<file path="src/rtl/load_use_hazard_unit_pkg.sv">
// Shared LC-3b pipeline types: opcodes, register index, hazard FSM state
// and the load classifier used by decode and by the hazard unit.
package load_use_hazard_unit_pkg;

  typedef enum logic [3:0] {
    op_br   = 4'h0,
    op_add  = 4'h1,
    op_ldb  = 4'h2,
    op_stb  = 4'h3,
    op_jsr  = 4'h4,
    op_and  = 4'h5,
    op_ldr  = 4'h6,
    op_str  = 4'h7,
    op_rti  = 4'h8,
    op_not  = 4'h9,
    op_ldi  = 4'ha,
    op_sti  = 4'hb,
    op_jmp  = 4'hc,
    op_shf  = 4'hd,
    op_lea  = 4'he,
    op_trap = 4'hf
  } lc3b_opcode;

  typedef logic [2:0] lc3b_reg;

  typedef enum logic [1:0] {
    HZ_RUN    = 2'd0,
    HZ_BUBBLE = 2'd1,
    HZ_FROZEN = 2'd2
  } lc3b_hazard_state;

  function automatic logic lc3b_is_load(input lc3b_opcode op);
    return (op == op_ldr) || (op == op_ldb) || (op == op_ldi);
  endfunction

endpackage

</file>
<file path="src/rtl/load_use_hazard_unit_sat_counter.sv">
// Saturating up-counter with synchronous clear; clear wins over increment.
module sat_counter #(
  parameter int WIDTH = 16
) (
  input  logic             clk,
  input  logic             reset_n,
  input  logic             inc,
  input  logic             clr,
  output logic [WIDTH-1:0] count,
  output logic             at_max
);

  assign at_max = &count;

  always_ff @(posedge clk or negedge reset_n) begin
    if (!reset_n) begin
      count <= '0;
    end else if (clr) begin
      count <= '0;
    end else if (inc && !at_max) begin
      count <= count + 1'b1;
    end
  end

endmodule

</file>
<file path="src/rtl/load_use_hazard_unit.sv">
// Load-use interlock: one-cycle IF/ID stall behind an in-flight load,
// whole-pipe freeze on data-memory wait, flush bubbles, debug counters.
//
// state      | meaning
// HZ_RUN     | pipeline flowing, no interlock last cycle
// HZ_BUBBLE  | a load-use bubble was inserted last cycle
// HZ_FROZEN  | pipeline held last cycle waiting on data memory
module load_use_hazard_unit
  import load_use_hazard_unit_pkg::*;
#(
  parameter int MEM_TIMEOUT = 255
) (
  input  logic             clk,
  input  logic             reset_n,
  input  logic             id_valid,
  input  lc3b_opcode       id_opcode,
  input  lc3b_reg          id_dr,
  input  lc3b_reg          id_sr1,
  input  lc3b_reg          id_sr2,
  input  logic             id_sr1_used,
  input  logic             id_sr2_used,
  input  logic             dmem_stall,
  input  logic             flush,
  output logic             pc_hold,
  output logic             if_id_hold,
  output logic             de_ex_bubble,
  output logic             pipe_freeze,
  output lc3b_hazard_state hazard_state,
  output logic [15:0]      stall_cycles,
  output logic             mem_timeout
);

  localparam int FREEZE_BITS = $clog2(MEM_TIMEOUT + 1);
  localparam int FREEZE_W    = (FREEZE_BITS > 8) ? FREEZE_BITS : 8;

  logic             ex_valid;
  logic             ex_is_load;
  lc3b_reg          ex_dr;
  logic             src_match;
  logic             hazard;
  logic             freeze_active;
  lc3b_hazard_state state;
  lc3b_hazard_state state_next;
  logic [FREEZE_W-1:0] freeze_count;
  logic             unused_stall_max;
  logic             unused_freeze_max;

  assign src_match = (id_sr1_used && (id_sr1 == ex_dr)) ||
                     (id_sr2_used && (id_sr2 == ex_dr));

  // Gating with reset_n forces every combinational output low during reset.
  assign hazard = reset_n && id_valid && ex_valid && ex_is_load && src_match &&
                  !flush && !dmem_stall;
  assign freeze_active = reset_n && dmem_stall;

  assign pipe_freeze  = freeze_active;
  assign pc_hold      = freeze_active | hazard;
  assign if_id_hold   = freeze_active | hazard;
  assign de_ex_bubble = reset_n && !dmem_stall && (hazard | flush);
  assign hazard_state = state;

  always_ff @(posedge clk or negedge reset_n) begin
    if (!reset_n) begin
      ex_valid   <= 1'b0;
      ex_is_load <= 1'b0;
      ex_dr      <= '0;
    end else if (!dmem_stall) begin
      if (flush || hazard) begin
        ex_valid   <= 1'b0;
        ex_is_load <= 1'b0;
      end else begin
        ex_valid   <= id_valid;
        ex_is_load <= id_valid && lc3b_is_load(id_opcode);
        ex_dr      <= id_dr;
      end
    end
  end

  always_comb begin
    state_next = HZ_RUN;
    if (dmem_stall) begin
      state_next = HZ_FROZEN;
    end else if (hazard) begin
      state_next = HZ_BUBBLE;
    end
  end

  always_ff @(posedge clk or negedge reset_n) begin
    if (!reset_n) begin
      state <= HZ_RUN;
    end else begin
      state <= state_next;
    end
  end

  sat_counter #(.WIDTH(16)) u_stall_count (
    .clk     (clk),
    .reset_n (reset_n),
    .inc     (hazard),
    .clr     (1'b0),
    .count   (stall_cycles),
    .at_max  (unused_stall_max)
  );

  sat_counter #(.WIDTH(FREEZE_W)) u_freeze_timer (
    .clk     (clk),
    .reset_n (reset_n),
    .inc     (dmem_stall),
    .clr     (!dmem_stall),
    .count   (freeze_count),
    .at_max  (unused_freeze_max)
  );

  // The frozen cycle that brings the timer to MEM_TIMEOUT sets the flag.
  always_ff @(posedge clk or negedge reset_n) begin
    if (!reset_n) begin
      mem_timeout <= 1'b0;
    end else if (dmem_stall && (freeze_count >= FREEZE_W'(MEM_TIMEOUT - 1))) begin
      mem_timeout <= 1'b1;
    end
  end

endmodule

</file>
<file path="config.mk">
export PLATFORM = asap7
export DESIGN_NAME = load_use_hazard_unit
export DESIGN_NICKNAME = d
export VERILOG_FILES = /design/src/rtl/load_use_hazard_unit_pkg.sv /design/src/rtl/load_use_hazard_unit_sat_counter.sv /design/src/rtl/load_use_hazard_unit.sv
export SDC_FILE = /design/constraint.sdc
export NUM_CORES = 1
export LEC_CHECK = 0
export BUFFER_PORTS_ARGS = -buffer_cell BUFx4_ASAP7_75t_R
export CAP_MARGIN = 20
export CORE_MARGIN = 1
export CORE_UTILIZATION = 55
export CORNER = TC
export CTS_CLUSTER_DIAMETER = 8
export DETAILED_ROUTE_END_ITERATION = 6
export GPL_ROUTABILITY_DRIVEN = 0
export PLACE_DENSITY = 0.88
export SETUP_SLACK_MARGIN = 40.0
export SKIP_LAST_GASP = 1
export SYNTH_ARGS = -nofsm -noshare
export SYNTH_HDL_FRONTEND = slang
export SYNTH_SLANG_ARGS = --single-unit
</file>
<file path="constraint.sdc">
# times in ps, capacitances in fF
create_clock -name clk -period 410 [get_ports clk]
set_clock_uncertainty 15 [all_clocks]
set_input_delay 0 -clock clk [delete_from_list [all_inputs] [get_ports clk]]
set_output_delay 0 -clock clk [all_outputs]
set_load 2 [all_outputs]
</file>
==> results.yml, run 1 <==
route:
  vias: 1849
  viasPerCell: 5.724
  drc_errors: 0
  drt-m2-wl_um: 154
  wire_per_inst_um: 1.402
  dr.first_iter.drc_count: 22
  ant_nets: 0
  drt_wl_total_um: 453
  m3_length_um: 227
  dr.pass1.iters: 3
  routed-wl-m4_um: 53
logic_synthesis:
  yosys_warnings: 1
  ys_seq_area_share_pct: 46.77
  syn_area_per_cell_um2: 0.1482
  syn_inst: 175
  synth-seq-cells: 32
  synthesis.area_um2: 25.94
  ys.flop_type: "DFFASRHQNx1"
  ys_types: 30
  synthArstFlopShare_pct: 100.0
timing:
  worst_pin_slew_ps: 137.6
  rsz0062_at_grt: "false"
  min_period_over_period_pct: 87.52
  finalWorstPathRequiredPeriod_ps: 358.8
  slew_violations: 0
  hold_ws_ps: 2.117
  max_freq_mhz: 2787
  finalHoldViolCount: 0
  setup_viol: 0
  timing.slew.headroom_pct: 57.00
  fin_setup_tns_ps: 0
worst_setup_path:
  critPathKind: "flip-flop to flip-flop"
  timing.rr.start: "u_stall_count.count[3]$_DFFE_PN0P_"
  cp_max_fo: 14
  cp-end-kind: "flip-flop"
  cp.arrival_ps: 382
  worstPathRequired_ps: 433
  slowest_delay_ps: 79
  startpoint: "u_stall_count.count[3]$_DFFE_PN0P_"
  startpoint_type: "flip-flop"
  crit_top_cell: "OR5x1"
  rrSetupSlack_ps: 51
  slowest_stage: "DFFASRHQNx1"
  cp_cell_sequence: "OR5x1 -> OR5x1 -> OR3x2 -> AND3x1 -> XNOR2x2"
placed_design:
  dpl.hpwl_um: 324.9
  numPortBuffers: 42
job:
  drv_cap: 0
grt:
  groute.usage.overall_pct: 7.922
  grt_pass1_wl_um: 791
  grt_start_max_net_pins: 33
  grt_pass1_vias: 1839
  grt_overflow: 0
final_layout:
  drive_gt1_share_pct: 41.39
  n_fill_cell: 236
  layout_commonest_cell: "BUFx4"
  multi_input_area_um2: 11.56
  antennaDiodeCount: 0
  nets: 292
  layout_common_cells: "BUFx4 (42), INVx1 (35), DFFASRHQNx1 (32), TIEHIx1 (32), BUFx2 (31)"
  area_delta_synth_final_pct: 34.18
  fin_util_pct: 75.78
  final-seq-area_um2: 12.13
floorplan:
  initial_core_util_pct: 56.48
  io-pin-count: 43
  die_w_um: 8.867
  fp-row-count: 25
  fp.dieH_um: 8.867
  die_area_um2: 78.62
  coreArea_um2: 45.93
worst_hold_path:
  min-delay-start: "id_dr[2]"
  min_path_type: "input pin to flip-flop"
power_and_ir_drop:
  cellLeakagePower_nw: 29.90
  power_mw: 0.1723
  worst_ir_drop_vdd_mv: 1.232
  power_density_nw_per_um2: 4951
cts:
  clock_latency_ps: 51
  cts.sinks: 32
  cts-buffers-inserted: 5
  clk_pin_slew_ps: 29
  clockBufferDepth: 2
  cts_root_buf: "BUFx2"
  htreeDepth: 2
  cts_tree: "built"
status:
  status: "completed"
[cell usage after synthesis, types with 2 or more instances]
cell type / instances / area [µm²]
XNOR2x1: 9 / 1.575
BUFx2: 4 / 0.2916
AND3x1: 5 / 0.4374
AOI21x1: 2 / 0.2333
XNOR2x2: 4 / 0.6415
BUFx6f: 2 / 0.2916
AND4x1: 4 / 0.4082
NOR3x1: 2 / 0.3208
OR5x1: 2 / 0.2333
AND5x1: 3 / 0.3499
OA21x2: 7 / 0.7144
OR2x2: 2 / 0.1750
AND2x2: 3 / 0.2624
NAND2x1: 5 / 0.4374
AND4x2: 2 / 0.2333
OR4x1: 8 / 0.8165
OR3x1: 9 / 0.7873
NOR2x1: 7 / 0.6124
AND3x2: 9 / 0.9185
XOR2x2: 8 / 1.283
OAI21x1: 4 / 0.4666
DFFASRHQNx1: 32 / 12.13
INVx1: 35 / 1.531
[cells by family (layout without fill, tap and decap cells)]
group / Yosys count / after routing / synth area share (%)
flip-flops: 32 / 32 / 46.77
AND/OR/NAND/NOR: 63 / 63 / 23.95
buffers and inverters: 42 / 109 / 8.488
AO/OA/AOI/OAI: 16 / 16 / 7.139
other: 1 / 32 / 0.1686
XOR/XNOR: 21 / 21 / 13.49
[power by group]
part           total (mW)  internal (mW)  leakage (nW)  switching (mW)
clock network      0.0544         0.0252         0.716          0.0292
registers          0.0847         0.0769          5.77         0.00773
logic              0.0332         0.0194          23.4          0.0138
total               0.172          0.122          29.9          0.0508
[worst max-delay path, delay by kind of cell, from the launching register on]
family	cells	cell delay [ps]
XOR/XNOR	1	31
AND/OR/NAND/NOR	4	218
flip-flops	1	79
[area by class of cell]
type	count	area share (%)
Sequential cell	32	34.86
Multi-Input combinational cell	100	33.22
Timing Repair Buffer	66	17.34
Inverter	35	4.399
Tap cell	50	4.189
Tie cell	32	4.022
Clock buffer	8	1.969
[worst paths after layout]
kind / endpoint / cells after the start
max: u_stall_count.count[1]$_DFFE_PN0P_ / 5
min: ex_dr[2]$_DFFE_PN0P_ / 4
max reg2reg: u_stall_count.count[1]$_DFFE_PN0P_ / 5
min reg2reg: ex_is_load$_DFFE_PN0N_ / 1
max in group asynchronous: u_stall_count.count[6]$_DFFE_PN0P_ / 4
min in group asynchronous: u_stall_count.count[2]$_DFFE_PN0P_ / 4
[flip-flops by register name, summed over array words and instances, names as in the netlist]
register and count:
mem_timeout 1, ex_is_load 1, hazard_state 2, u_stall_count.count 16, ex_valid 1, ex_dr 3
u_freeze_timer.count 8
[routing by layer]
metal	GRT usage (%)	vias up	share of wire, %
M2	15.96	999	34
M3	16.00	110	50
M5	2.935	0	3.8
M7	0	-	0
M4	3.964	22	12
M1	-	718	-
M6	0	0	0
[through the flow]
step / setup slack, ps / cells / area [µm²]
floorplan: 74.67 / 206 / 27.29
global placement: 59.48 / 291 / 32.37
detailed placement: 56.05 / 291 / 32.37
CTS: 53.46 / 322 / 34.73
global route: 43.43 / 323 / 34.80
finish: 51.17 / 323 / 34.80
[repair_timing]
action / in CTS / in global routing
endpoints found under the hold margin: 46 / 1
hold buffers: 23 / 1
gates resized for setup: 0 / 0
setup buffers: 0 / 0
Note: power is estimated with default switching activity, not from simulation.
==> run 2, diff against run 1 <==
==> constraint.sdc (replaced) <==
# times in ps, capacitances in fF
create_clock -name clk -period 353 [get_ports clk]
set_clock_uncertainty 15 [all_clocks]
set_input_delay 0 -clock clk [delete_from_list [all_inputs] [get_ports clk]]
set_output_delay 0 -clock clk [all_outputs]
set_load 2 [all_outputs]
==> results.yml, run 2 (synthesis results as in run 1) <==
worst_setup_path:
  r2r_cells: 5
  cp.arrival_ps: 332
  cp_cell_sequence: "OR5x1 -> OR5x1 -> OR3x2 -> AND3x1 -> XNOR2x2"
  slowest_stage: "DFFASRHQNx1"
  rrSetupSlack_ps: 41
  cp-end-kind: "flip-flop"
  crit_top_cell: "OR5x1"
  cp_max_fo: 7
  timing.rr.end: "u_stall_count.count[1]$_DFFE_PN0P_"
  worstPathRequired_ps: 373
  timing.rr.start: "u_stall_count.count[0]$_DFFE_PN0P_"
  slowest_delay_ps: 65
  startpoint_type: "flip-flop"
  critPathKind: "flip-flop to flip-flop"
final_layout:
  layout_common_cells: "BUFx4 (42), INVx1 (35), DFFASRHQNx1 (32), TIEHIx1 (32), BUFx2 (29)"
  n_fill_cell: 191
  final-seq-area_um2: 12.13
  largest_register_ffs: 16
  antennaDiodeCount: 0
  nets: 308
  fin_util_pct: 78.95
  multi_input_area_um2: 11.77
  drive_gt1_share_pct: 44.64
  stdcell_area_um2: 36.26
  regMostFlops: "u_stall_count.count"
  reg_top3: "u_stall_count.count x16, u_freeze_timer.count x8, ex_dr x3"
  layout_commonest_cell: "BUFx4"
  area_delta_synth_final_pct: 39.80
cts:
  clockBufferDepth: 2
  cts_tree: "built"
  cts.sinks: 32
  cts_root_buf: "BUFx2"
  htreeDepth: 2
  clock_latency_ps: 51
  clk_pin_slew_ps: 31
  cts-buffers-inserted: 5
timing:
  timing.slew.headroom_pct: 78.31
  finalWorstPathRequiredPeriod_ps: 312.0
  rsz0062_at_grt: "true"
  worst_pin_slew_ps: 69.42
  fin_setup_tns_ps: 0
  min_period_over_period_pct: 88.37
  setup_viol: 0
  finalHoldViolCount: 0
  max_freq_mhz: 3206
  slew_violations: 0
floorplan:
  initial_core_util_pct: 56.48
  die_w_um: 8.867
  fp-row-count: 25
  die_area_um2: 78.62
  coreArea_um2: 45.93
  io-pin-count: 43
  fp.dieH_um: 8.867
route:
  wire_per_inst_um: 1.622
  vias: 2023
  routed-wl-m4_um: 70
  highest_layer: "M5"
  drc_errors: 0
  dr.pass1.iters: 3
  viasPerCell: 5.968
  m3_length_um: 293
  drt-m2-wl_um: 166
  drt_wl_total_um: 550
  dr.first_iter.drc_count: 41
  ant_nets: 0
power_and_ir_drop:
  cellLeakagePower_nw: 33.06
  power_mw: 0.2031
  worst_ir_drop_vdd_mv: 1.388
  power_density_nw_per_um2: 5600
grt:
  grt_overflow: 0
  grt_pass1_vias: 1984
  grt_start_max_net_pins: 24
  groute.usage.overall_pct: 9.109
  grt_pass1_wl_um: 901
placed_design:
  numPortBuffers: 42
  dpl.hpwl_um: 368.5
  place_area_um2: 32.98
job:
  drv_cap: 0
worst_hold_path:
  whs_path_depth: 4
  min_to: "ex_dr[2]$_DFFE_PN0P_"
  min-delay-start: "id_dr[2]"
  min_path_type: "input pin to flip-flop"
status:
  status: "completed"
run 2: changes by cell type in the layout (fill, tap and decap cells not counted), sizes merged:
| cell | delta |
|---|---|
| OR3 | +1 |
| OA21 | +1 |
| BUF | +14 |
run 2: critical path: cells and delay by family, from the launching register on:
kind	cells	cell delay, ps
xor+xnor	1	31
flops	1	65
simple gates	4	185
run 2: how the worst max path moves through the flow:
stage                                       startpoint                             endpoint  slack, ps  cells after the start
floorplan           u_stall_count.count[3]$_DFFE_PN0P_  u_stall_count.count[13]$_DFFE_PN0P_         24                      7
global placement    u_stall_count.count[1]$_DFFE_PN0P_   u_stall_count.count[1]$_DFFE_PN0P_         33                      5
detailed placement  u_stall_count.count[1]$_DFFE_PN0P_   u_stall_count.count[1]$_DFFE_PN0P_         28                      5
CTS                 u_stall_count.count[0]$_DFFE_PN0P_   u_stall_count.count[1]$_DFFE_PN0P_         43                      5
global route        u_stall_count.count[1]$_DFFE_PN0P_   u_stall_count.count[1]$_DFFE_PN0P_         37                      5
finish              u_stall_count.count[0]$_DFFE_PN0P_   u_stall_count.count[1]$_DFFE_PN0P_         41                      5
run 2: layout make-up:
cell class                      instances  area share, %
Inverter                               35          4.222
Timing Repair Buffer                   80          20.10
Multi-Input combinational cell        102          32.45
Sequential cell                        32          33.45
Clock buffer                            8          1.890
Tie cell                               32          3.860
Tap cell                               50          4.021
run 2: where the power goes:
part	internal, mW	leakage (nW)	switching (mW)
combinational	0.0227	26.6	0.0172
sequential	0.0893	5.77	0.00921
clock	0.0293	0.716	0.0353
total	0.141	33.1	0.0617
run 2: through the flow:
| step | setup WS (ps) | std cells | hold WS [ps] |
|---|---|---|---|
| 6_report | 41.05 | 339 | 2.436 |
| 4_1_cts | 43.23 | 337 | 0.1332 |
| 2_1_floorplan | 24.49 | 206 | -36.16 |
| 5_1_grt | 37.40 | 339 | 0.06517 |
| 3_5_place_dp | 28.40 | 298 | 9.371 |
| 3_3_place_gp | 32.84 | 298 | 9.701 |
run 2: timing repair:
item                                    in CTS  in global routing
gates cloned                                 2                  0
endpoints found under the setup margin      12                  2
pin swaps                                    2                  1
resized for setup                            0                  1
hold buffers                                21                  1
setup buffers                                8                  1
hold endpoints to repair                    46                  1
run 2: routing by layer:
metal / global-route usage, % / vias up
M1: - / 754
M2: 17.84 / 1086
M3: 19.39 / 159
M4: 3.753 / 24
M5: 3.433 / 0
M6: 0 / 0
M7: 0 / -
